### config.mk
export PLATFORM = ihp-sg13g2
export DESIGN_NAME = route_table_server
export DESIGN_NICKNAME = d
export VERILOG_FILES = /design/src/rtl/route_table_server.sv
export SDC_FILE = /design/constraint.sdc
export NUM_CORES = 1
export LEC_CHECK = 0
export BUFFER_PORTS_ARGS = -buffer_cell sg13g2_buf_2
export CAP_MARGIN = 40
export CORE_MARGIN = 20
export CORE_UTILIZATION = 55
export DETAILED_ROUTE_END_ITERATION = 8
export PLACE_DENSITY = 0.75
export SLEW_MARGIN = 25
export SYNTH_ARGS = -nofsm -noshare
export SYNTH_HDL_FRONTEND = slang
export SYNTH_SLANG_ARGS = --single-unit
### constraint.sdc
create_clock -name clk -period 1.55 [get_ports clk]
set_clock_uncertainty 0.15 [all_clocks]
set_input_delay 0.2325 -clock clk [delete_from_list [all_inputs] [get_ports clk]]
set_output_delay 0.2325 -clock clk [all_outputs]
set_load 0.1 [all_outputs]
### src/rtl/route_table_server.sv
// ----------------------------------------------------------------------------
// route_table_server
//   Responder side of the router routing-table preload interface. After reset
//   it fills internal storage with an XY-mesh routing table, one entry per
//   clock, then raises table_ready. The router reads entries combinationally
//   through table_addr/table_data. A 4-phase req/ack port lets software
//   override single entries at run time. A reload pulse rebuilds the table
//   from the XY rules and discards every override.
//
// Ports
//   clk          in   posedge clock
//   reset        in   synchronous reset, active-low (0 = in reset)
//   table_addr   in   router read address
//   table_data   out  mem[table_addr] while table_ready, else 0 (combinational)
//   table_ready  out  registered; 1 once the table is fully built
//   reload       in   single-cycle pulse; rebuild the table (honoured in READY)
//   cfg_req      in   4-phase config write request
//   cfg_addr     in   config write address, held while cfg_req=1
//   cfg_data     in   config write data, held while cfg_req=1
//   cfg_ack      out  registered 4-phase acknowledge
// ----------------------------------------------------------------------------
module route_table_server #(
  parameter int unsigned DESTINATION_BITS = 7,
  parameter int unsigned CHANNEL_BITS     = 8,
  parameter int unsigned X_BITS           = 3,
  parameter int unsigned MESH_X           = 4,
  parameter int unsigned MESH_Y           = 4,
  parameter int unsigned NODE_X           = 0,
  parameter int unsigned NODE_Y           = 0,
  parameter int unsigned INVALID_CHANNEL  = 0
) (
  input  logic                        clk,
  input  logic                        reset,
  input  logic [DESTINATION_BITS-1:0] table_addr,
  output logic [CHANNEL_BITS-1:0]     table_data,
  output logic                        table_ready,
  input  logic                        reload,
  input  logic                        cfg_req,
  input  logic [DESTINATION_BITS-1:0] cfg_addr,
  input  logic [CHANNEL_BITS-1:0]     cfg_data,
  output logic                        cfg_ack
);

  localparam int unsigned DEPTH = 2 ** DESTINATION_BITS;

  typedef enum logic {
    S_INIT,
    S_READY
  } state_t;

  state_t                        state_q, state_d;
  logic [DESTINATION_BITS-1:0]   cnt_q, cnt_d;
  logic                          ready_q, ready_d;
  logic                          ack_q, ack_d;

  logic                          we;
  logic [DESTINATION_BITS-1:0]   waddr;
  logic [CHANNEL_BITS-1:0]       wdata;

  logic [CHANNEL_BITS-1:0]       mem_q [DEPTH];

  // XY routing decision for destination address a: resolve x first, then y.
  // Direction codes: 0 local, 1 east, 2 west, 3 north, 4 south.
  function automatic logic [CHANNEL_BITS-1:0] xy_entry(
    input logic [DESTINATION_BITS-1:0] a
  );
    int unsigned dx;
    int unsigned dy;
    logic [2:0]  dir;
    dx = 32'(a[X_BITS-1:0]);
    dy = 32'(a[DESTINATION_BITS-1:X_BITS]);
    if (dx >= MESH_X || dy >= MESH_Y) begin
      return CHANNEL_BITS'(INVALID_CHANNEL);
    end
    if (dx > NODE_X)      dir = 3'd1;
    else if (dx < NODE_X) dir = 3'd2;
    else if (dy < NODE_Y) dir = 3'd3;
    else if (dy > NODE_Y) dir = 3'd4;
    else                  dir = 3'd0;
    return CHANNEL_BITS'(dir);
  endfunction

  // Next-state, write-port and handshake logic.
  always_comb begin
    state_d = state_q;
    cnt_d   = cnt_q;
    ready_d = ready_q;
    // An outstanding ack only ever follows cfg_req low, in either state.
    ack_d   = ack_q & cfg_req;
    we      = 1'b0;
    waddr   = cnt_q;
    wdata   = xy_entry(cnt_q);

    unique case (state_q)
      S_INIT: begin
        // Fill one entry per cycle; reload and new requests wait.
        we    = 1'b1;
        cnt_d = cnt_q + DESTINATION_BITS'(1);
        if (cnt_q == '1) begin
          state_d = S_READY;
          ready_d = 1'b1;
        end
      end
      S_READY: begin
        if (reload) begin
          // Reload beats a simultaneous new request; that request stays
          // pending and is served once the refill completes.
          state_d = S_INIT;
          cnt_d   = '0;
          ready_d = 1'b0;
        end else if (cfg_req && !ack_q) begin
          we      = 1'b1;
          waddr   = cfg_addr;
          wdata   = cfg_data;
          ack_d   = 1'b1;
        end
      end
      default: begin
        state_d = S_INIT;
        cnt_d   = '0;
        ready_d = 1'b0;
      end
    endcase
  end

  always_ff @(posedge clk) begin
    if (!reset) begin
      state_q <= S_INIT;
      cnt_q   <= '0;
      ready_q <= 1'b0;
      ack_q   <= 1'b0;
    end else begin
      state_q <= state_d;
      cnt_q   <= cnt_d;
      ready_q <= ready_d;
      ack_q   <= ack_d;
    end
  end

  // Storage is not reset; contents only matter once the fill has rewritten
  // every entry. Writes land on the edge, so a same-cycle read sees old data.
  always_ff @(posedge clk) begin
    if (reset && we) begin
      mem_q[waddr] <= wdata;
    end
  end

  assign table_data  = ready_q ? mem_q[table_addr] : '0;
  assign table_ready = ready_q;
  assign cfg_ack     = ack_q;

endmodule

==> impl_metrics.toml, run 1 <==
[status]
status = "finished, violations left"
violations = "max-fanout violations, negative setup slack"

[final_layout]
instances_no_fill = 5653
final_layout_size_suffix_gt1_share_pct = 18.03
final_nets = 5678
synthToLayoutAreaGrowth_pct = 32.78
antennaDiodeCount = 0

[detailed_routing]
antenna_left = 0
drtIter0Drc = 1918
vias = 33950
vias_per_cell = 6.005
drc = 0
firstDrtPassIters = 5
wl_um = 206900
post_drt_wl_per_cell_um = 36.60
dr_wl_metal4_um = 9816
wl_metal2_um = 105700
wl_metal3_um = 91170

[global_route]
grtUsageTotal_pct = 12.69
grt.overflow.total = 0
antenna_found_initial = 0
grt_max_degree = 17
grt_pass1_wl_um = 292700
grt_pass1_vias = 35790

[power]
total_power_mw = 64.69
max-vdd-ir-drop_v = 0.01138
leakagePower_nw = 3884
cellPowerDensity_nw_per_um2 = 526.6

[yosys]
yosysUniqueCellTypes = 37
netlist_area_um2 = 92520
ys_ff_latch = 1034
synth_common_cells = "mux2_1, dfrbpq_1, mux4_1"
postSynthCellCount = 3325
avgSynthCellArea_um2 = 27.83
synth_most_common_cell = "mux2_1"
synth-seq-area-share_pct = 54.75
yosys_warnings = 1
synth.largest_area_cell = "dfrbpq_1"
ys.flop_type = "dfrbpq_1"
yosys-top-cells-area = "dfrbpq_1, mux2_1, mux4_1"
synth_top_area_share_pct = 54.75

[floorplanning]
die_area_um2 = 202600
coreArea_um2 = 165800
die_height_um = 450.1
start_util_pct = 55.80
die_w_um = 450.1
rows = 107
tap_cells = 0
ios = 36

[clock_network]
cts_root_buf = "buf_16"
cts_buffer_depth = 4
worstSkewPairLatency_ns = 0.42
htreeDepth = 5
cts_tree = "built"
numCtsBuffers = 179
cts.sinks = 1034
clk_pin_slew_ns = 0.02

[place]
place_congestion = 0.4911
dp_hpwl_um = 146500
place_inst = 5343
numPortBuffers = 35

[sta]
layout_setup_ws_ns = -0.8916
setup_violations = 1032
max_slew.worst_pin.slew_ns = 0.4164
drv_fanout = 1
slew_headroom_pct = 83.39
slew_viol_final = 0
rsz0062_at_grt = "yes"
finalHoldViolCount = 0
fmax_mhz = 409.6
finalCriticalPeriod_ns = 2.442
finalCritPeriodShare_pct = 157.5

[setup_path]
criticalPathCategory = "input port to primary output"
crit_path_max_fanout = 8
setup.worst_path.end_class = "primary output"
critPathSlowestCell = "a221oi_1"
cp_cell_sequence = "buf_2 -> buf_16 -> buf_16 -> buf_8 -> buf_2 -> nand2b_1 -> o21ai_1 -> a221oi_1 -> a21o_1 -> a221oi_1 -> a221oi_1 -> buf_4 -> buf_16"
critPathLaunchType = "input port"
cp_data_required_time_ns = 1.17
slowest_delay_ns = 0.31
cp.arrival_ns = 2.06
r2r_start = "state_q"
cp-startpoint = "table_addr[1]"

[worst_hold_path]
hold_start = "reload"
hold_class = "input port to register"

[job]
max_cap_viol_count = 0
## worst max-delay path, delay by kind of cell
kind | cells | cell delay, ns
AOI/OAI and AO/OA | 5 | 0.94
and+or+nand+nor | 1 | 0.06
buffers and inverters | 7 | 0.80
## power by group
group | switching [mW] | internal (mW)
logic | 1.26 | 1.64
clock network | 8.41 | 17.1
registers | 0.0300 | 36.3
total | 9.70 | 55.0
## cell usage in the layout (no fill, tap or decap), types with 10 or more instances in the layout
| cell type | netlist | routed |
|---|---|---|
| inv_1 | 10 | 10 |
| or2_1 | 50 | 45 |
| nand2_1 | 53 | 45 |
| a22oi_1 | 41 | 41 |
| mux2_1 | 1078 | 1072 |
| dfrbpq_2 | 0 | 27 |
| buf_4 | 160 | 75 |
| nor2b_1 | 24 | 20 |
| mux4_1 | 265 | 265 |
| nand2b_2 | 72 | 86 |
| nand3_1 | 43 | 43 |
| and2_1 | 22 | 21 |
| dfrbpq_1 | 1034 | 1007 |
| a21oi_1 | 23 | 18 |
| o21ai_1 | 43 | 43 |
| buf_2 | 79 | 141 |
| tiehi | 1 | 1034 |
| nand4_1 | 19 | 19 |
| buf_16 | 4 | 262 |
| a221oi_1 | 13 | 13 |
| nand2b_1 | 48 | 34 |
| buf_1 | 13 | 838 |
| nor2_1 | 38 | 37 |
| buf_8 | 146 | 378 |
## routing by layer
metal | global-route usage [%] | share of wire [%] | vias up
Metal1 | - | - | 16880
Metal2 | 30.19 | 51 | 16020
Metal3 | 20.74 | 44 | 1023
Metal4 | 0.7643 | 4.7 | 18
Metal5 | 0.03169 | 0.12 | -
## sequential cells by signal, indices dropped and copies added (netlist names)
signal and count:
mem_q 1024, cfg_ack 1, state_q 1, cnt_q 7
table_ready 1
## cells by family after synthesis
family | after synthesis | share of synthesized area (%)
DFF | 1034 | 54.75
AOI/OAI and AO/OA | 128 | 1.446
muxes | 1343 | 32.05
other | 1 | 0.007844
buffers and inverters | 414 | 7.383
and+or+nand+nor | 405 | 4.359
## cell type report
cell class,count,area (um2)
clock buffer,182,8256
fill,6050,42940
inverter,12,76.20
multi-input combinational,1876,35270
sequential,1034,50700
tie,1034,7504
timing repair buffer,1515,21040
## through the flow
step | worst slack (ns) | setup TNS, ns | area [um2] | util, % | hold WS, ns
2_1_floorplan | -0.7720 | -11.16 | 101000 | - | 0.1469
3_3_place_gp | -1.021 | -238.37 | 109900 | 66.31 | 0.1565
3_5_place_dp | -0.9770 | -327.00 | 109900 | 66.31 | 0.1592
4_1_cts | -0.9015 | -106.08 | 121800 | 73.49 | 0.01267
5_1_grt | -1.095 | -279.92 | 122900 | 74.10 | 0.04859
6_report | -0.8916 | -194.85 | 122900 | 74.10 | 0.1053
## path summary, 6_finish.rpt
check,end,slack [ns],depth (start not counted)
setup / recovery,table_data[2],-0.89,13
hold / removal,cnt_q[6],0.11,5
setup reg to reg,mem_q[73][5],-0.31,12
hold reg to reg,mem_q[70][7],0.16,1
## what timing repair did
item | 4_1_cts | 5_1_grt
endpoints found under the hold margin | 3 | 0
pin swaps | 74 | 45
resized for setup | 224 | 125
setup buffers | 140 | 32
hold buffers | 3 | 0
setup endpoints to repair | 1032 | 1035
(Power assumes the default switching activity.)
==> run 2: changes to the inputs <==
--- a/config.mk
+++ b/config.mk
@@ -7,11 +7,12 @@
 export LEC_CHECK = 0
 export BUFFER_PORTS_ARGS = -buffer_cell sg13g2_buf_2
 export CAP_MARGIN = 40
+export CELL_PAD_IN_SITES_DETAIL_PLACEMENT = 1
+export CELL_PAD_IN_SITES_GLOBAL_PLACEMENT = 1
 export CORE_MARGIN = 20
-export CORE_UTILIZATION = 55
+export CORE_UTILIZATION = 50
 export DETAILED_ROUTE_END_ITERATION = 8
-export PLACE_DENSITY = 0.75
-export SLEW_MARGIN = 25
+export PLACE_DENSITY = 0.77
 export SYNTH_ARGS = -nofsm -noshare
 export SYNTH_HDL_FRONTEND = slang
 export SYNTH_SLANG_ARGS = --single-unit
==> impl_metrics.toml, run 2 (same netlist as run 1, synthesis figures left out) <==
[status]
status = "finished, violations left"
violations = "max-fanout violations, negative setup slack"

[floorplanning]
coreArea_um2 = 183500
rows = 113
ios = 36
start_util_pct = 50.42
die_w_um = 470.2
tap_cells = 0
die_height_um = 470.2
die_area_um2 = 221100

[final_layout]
finish.utilization_pct = 66.48
multi_input_area_um2 = 35270
top_register = "mem_q"
final_layout_size_suffix_gt1_share_pct = 18.35
antennaDiodeCount = 0
final_cell_mix = "mux2_1, tiehi, dfrbpq_1"
fillCellCount = 9748
synthToLayoutAreaGrowth_pct = 31.86
reg_top3 = "mem_q: 1024 flops, cnt_q: 7 flops"
final_nets = 5638
area.sequential_um2 = 50720
layout_commonest_cell = "mux2_1"
largest_reg_flops = 1024
final_area_um2 = 122000

[clock_network]
cts_root_buf = "buf_16"
worstSkewPairLatency_ns = 0.42
cts_tree = "built"
clk_pin_slew_ns = 0.03
cts_buffer_depth = 4
cts.sinks = 1034
numCtsBuffers = 179
htreeDepth = 5

[power]
clkPwrFrac_pct = 39.8
sw_frac_of_total_pct = 15.60
power_frac_comb_pct = 4.4
cellPowerDensity_nw_per_um2 = 533.0
max-vdd-ir-drop_v = 0.01679
total_power_mw = 65.03
p_sw_mw = 10.15
internal_power_mw = 54.88
leakagePower_nw = 4365
pwr-share-seq_pct = 55.8

[sta]
finalHoldViolCount = 0
slew_viol_final = 0
fmax_mhz = 390.0
max_slew.worst_pin.slew_ns = 0.4480
layout_setup_ws_ns = -1.014
drv_fanout = 1
rsz0062_at_grt = "yes"
finalCritPeriodShare_pct = 165.4
finalCriticalPeriod_ns = 2.564
slew_headroom_pct = 82.13
setup_violations = 1032

[detailed_routing]
wl_um = 234600
vias_per_cell = 6.218
drtIter0Drc = 2020
drc = 0
vias = 34900
antenna_left = 0
post_drt_wl_per_cell_um = 41.79
firstDrtPassIters = 5

[setup_path]
criticalPathCategory = "input port to primary output"
crit_path_max_fanout = 8
cp_cell_sequence = "buf_4 -> buf_2 -> nor2b_1 -> buf_2 -> buf_1 -> a22oi_1 -> a21oi_1 -> a221oi_1 -> buf_2 -> o21ai_1 -> buf_4 -> buf_16"
slowest_delay_ns = 0.37
cpMostUsedCell = "buf_2"
cp_num_buf_inv = 7
cp.arrival_ns = 2.18
critPathLaunchType = "input port"
cp_data_required_time_ns = 1.17
critPathSlowestCell = "o21ai_1"
cpLargestDelayFamily = "buffers and inverters"
setup.worst_path.end_class = "primary output"

[global_route]
grt_pass1_wl_um = 319100
grt_max_degree = 17
antenna_found_initial = 0
grtUsageTotal_pct = 12.70
grt_pass1_vias = 37100
grt.overflow.total = 0

[place]
numPortBuffers = 35
dp_hpwl_um = 155300
dpl_cell_area_um2 = 109500
place_congestion = 0.4783
dp_slack_ns = -1.239

[worst_hold_path]
hold_class = "input port to register"

[job]
max_cap_viol_count = 0
run 2: cell count changes in the layout (fill, tap and decap cells not counted), moves of 3 or more:
cell      delta
and2_1       -3
dfrbpq_2    +10
nand2_2      +3
and2_2       +3
dfrbpq_1    -10
buf_16       +3
buf_8       -47
nor3_1       +3
nand2_1      -3
buf_1       -34
buf_2       +38
nor3_2       -3
run 2: timing repair:
item	in CTS	in global routing
setup buffers	101	41
endpoints found under the hold margin	3	0
resized for setup	209	142
pin swaps	69	50
hold buffers	3	0
endpoints found under the setup margin	1033	1034
run 2: final cells by class:
cell class / count / area share (%)
tie cells: 1034 / 6.151
multi-input cells: 1876 / 28.91
flip-flops and latches: 1034 / 41.58
repair buffers: 1475 / 16.53
inverters: 12 / 0.05949
clock buffers: 182 / 6.767
run 2: metrics by stage:
step,hold slack [ns],TNS (ns),cells
after floorplan,0.1469,-11.16,4358
after global placement,0.1575,-263.18,5301
after detailed placement,0.1595,-284.79,5304
after CTS,0.005387,-143.72,5582
after global routing,0.06257,-350.05,5613
final,0.1209,-258.34,5613
run 2: final timing paths:
kind,startpoint,to,slack (ns),cells after the start
worst max-delay path,table_addr[1],table_data[1],-1.01,12
worst min-delay path,reload,cnt_q[5],0.12,5
worst max register to register,state_q,mem_q[126][6],-0.34,10
worst min register to register,mem_q[75][3],mem_q[75][3],0.17,1
run 2: layer usage:
layer | track usage (%) | wire length, um
Metal5 | 0 | 18
Metal4 | 0.3766 | 8401
Metal3 | 20.20 | 99860
Metal2 | 31.30 | 126300
run 2: tightest hold or removal path, delay by kind of cell:
family	cells	cell delay [ns]
AND/OR/NAND/NOR	2	0.22
buffers and inverters	2	0.14
AO/OA/AOI/OAI	1	0.05
run 2: power by group through the flow:
stage	Combinational, mW	Clock [mW]	Sequential, mW
detailed placement	2.40	0	36.6
CTS	2.64	25.7	36.3
global route	2.98	26.9	36.3
global placement	2.37	0	36.6
floorplan	1.79	0	36.6
finish	2.85	25.9	36.3
==> run 3: changes to the inputs <==
--- a/config.mk
+++ b/config.mk
@@ -12,7 +12,7 @@
 export CORE_MARGIN = 20
 export CORE_UTILIZATION = 50
 export DETAILED_ROUTE_END_ITERATION = 8
-export PLACE_DENSITY = 0.77
+export PLACE_DENSITY_LB_ADDON = 0.1
 export SYNTH_ARGS = -nofsm -noshare
 export SYNTH_HDL_FRONTEND = slang
 export SYNTH_SLANG_ARGS = --single-unit
==> impl_metrics.toml, run 3 (same netlist as run 1, synthesis figures left out) <==
[detailed_routing]
drc = 0
antenna_left = 0
wl_metal3_um = 97830
vias = 33040
wl_metal2_um = 115200
vias_per_cell = 5.863
post_drt_wl_per_cell_um = 38.52
drtIter0Drc = 1502
wl_um = 217100
firstDrtPassIters = 5
dr_wl_metal4_um = 4071

[worst_hold_path]
hold_class = "input port to register"

[status]
status = "finished, violations left"
violations = "max-fanout violations, negative setup slack"

[global_route]
grt.overflow.total = 0
grt_max_degree = 17
grt_pass1_wl_um = 313800
grt_pass1_vias = 36930
grtUsageTotal_pct = 12.52
antenna_found_initial = 1

[final_layout]
synthToLayoutAreaGrowth_pct = 32.38
largest_reg_flops = 1024
instances_no_fill = 5636
final_cell_mix = "mux2_1, tiehi, dfrbpq_1"
final_layout_size_suffix_gt1_share_pct = 17.92
reg_top3 = "mem_q: 1024 flops, cnt_q: 7 flops"
final_area_um2 = 122500
layout_commonest_cell = "mux2_1"
final_nets = 5661
top_register = "mem_q"
antennaDiodeCount = 0
fillCellCount = 9716

[sta]
max_slew.worst_pin.slew_ns = 0.4870
hold_ws_ns = 0.09168
finalCritPeriodShare_pct = 161.5
rsz0062_at_grt = "yes"
finalHoldViolCount = 0
slew_headroom_pct = 80.58
drv_fanout = 1
fmax_mhz = 399.4
layout_setup_ws_ns = -0.9538
finalCriticalPeriod_ns = 2.504
setup_violations = 1032
slew_viol_final = 0

[setup_path]
r2r_slack_ns = -0.28
cp.arrival_ns = 2.12
cp_data_required_time_ns = 1.17
setup.worst_path.end_class = "primary output"
criticalPathCategory = "input port to primary output"
critPathLaunchType = "input port"
crit_path_max_fanout = 8

[floorplanning]
die_height_um = 470.2
rows = 113
die_w_um = 470.2
coreArea_um2 = 183500
tap_cells = 0
ios = 36
die_area_um2 = 221100
start_util_pct = 50.42

[place]
dp_hpwl_um = 156200
dpl_cell_area_um2 = 110400
place_congestion = 0.4774
place_inst = 5336
numPortBuffers = 35

[job]
max_cap_viol_count = 0

[power]
max-vdd-ir-drop_v = 0.01320
cellPowerDensity_nw_per_um2 = 529.3
leakagePower_nw = 4381

[clock_network]
numCtsBuffers = 179
cts_tree = "built"
cts_buffer_depth = 4
clk_pin_slew_ns = 0.02
worstSkewPairLatency_ns = 0.41
cts.sinks = 1034
htreeDepth = 5
cts_root_buf = "buf_16"
[run 3: stage by stage]
step	total power, mW	setup slack (ns)	util, %	setup TNS, ns
after detailed placement	39.07	-1.148	60.17	-274.45
after global routing	66.05	-1.139	66.75	-277.93
after global placement	39.05	-1.194	60.17	-248.54
after floorplan	38.35	-0.7720	-	-11.16
final	64.82	-0.9538	66.75	-183.90
after CTS	64.75	-1.049	66.58	-132.06
[run 3: worst max-delay path: stages]
cell and delay (ns):
buf_4 0.10, buf_8 0.12, buf_8 0.09, nor2_1 0.14
buf_8 0.12, buf_2 0.14, a22oi_1 0.19, nand2_2 0.12
buf_4 0.12, a22oi_1 0.10, a221oi_1 0.34, buf_4 0.21
buf_16 0.09
[run 3: final cells by class]
cell class | count | area, um2 | share of cell area, %
tie cells | 1034 | 7504 | 6.127
flip-flops and latches | 1034 | 50700 | 41.39
inverters | 12 | 72.58 | 0.05926
repair buffers | 1498 | 20660 | 16.87
clock buffers | 182 | 8256 | 6.740
multi-input cells | 1876 | 35290 | 28.81
[run 3: path summary, 6_finish.rpt]
check | from | end | cells past startpoint
min | cfg_data[1] | mem_q[26][1] | 4
max reg2reg | state_q | mem_q[20][6] | 12
max | table_addr[1] | table_data[2] | 13
min reg2reg | mem_q[24][0] | mem_q[24][0] | 1
[run 3: metal layers]
metal	GRT usage [%]	up-vias	part of all wire, %
Metal1	-	16870	-
Metal2	30.06	15690	53
Metal3	20.69	492	45
Metal4	0.2042	2	1.9
Metal5	0	-	0.00092
[run 3: where the power goes]
part           switching (mW)  internal (mW)  total [mW]
Clock                    8.65           17.1        25.7
Combinational            1.26           1.53        2.79
Sequential             0.0291           36.3        36.3
[run 3: what timing repair did]
| action | in CTS | in global routing |
|---|---|---|
| resized for setup | 222 | 70 |
| gates cloned | 0 | 0 |
| pin swaps | 71 | 46 |
| hold endpoints to repair | 13 | 0 |
| hold buffers | 7 | 0 |
| endpoints found under the setup margin | 1032 | 1036 |
| setup buffers | 113 | 22 |
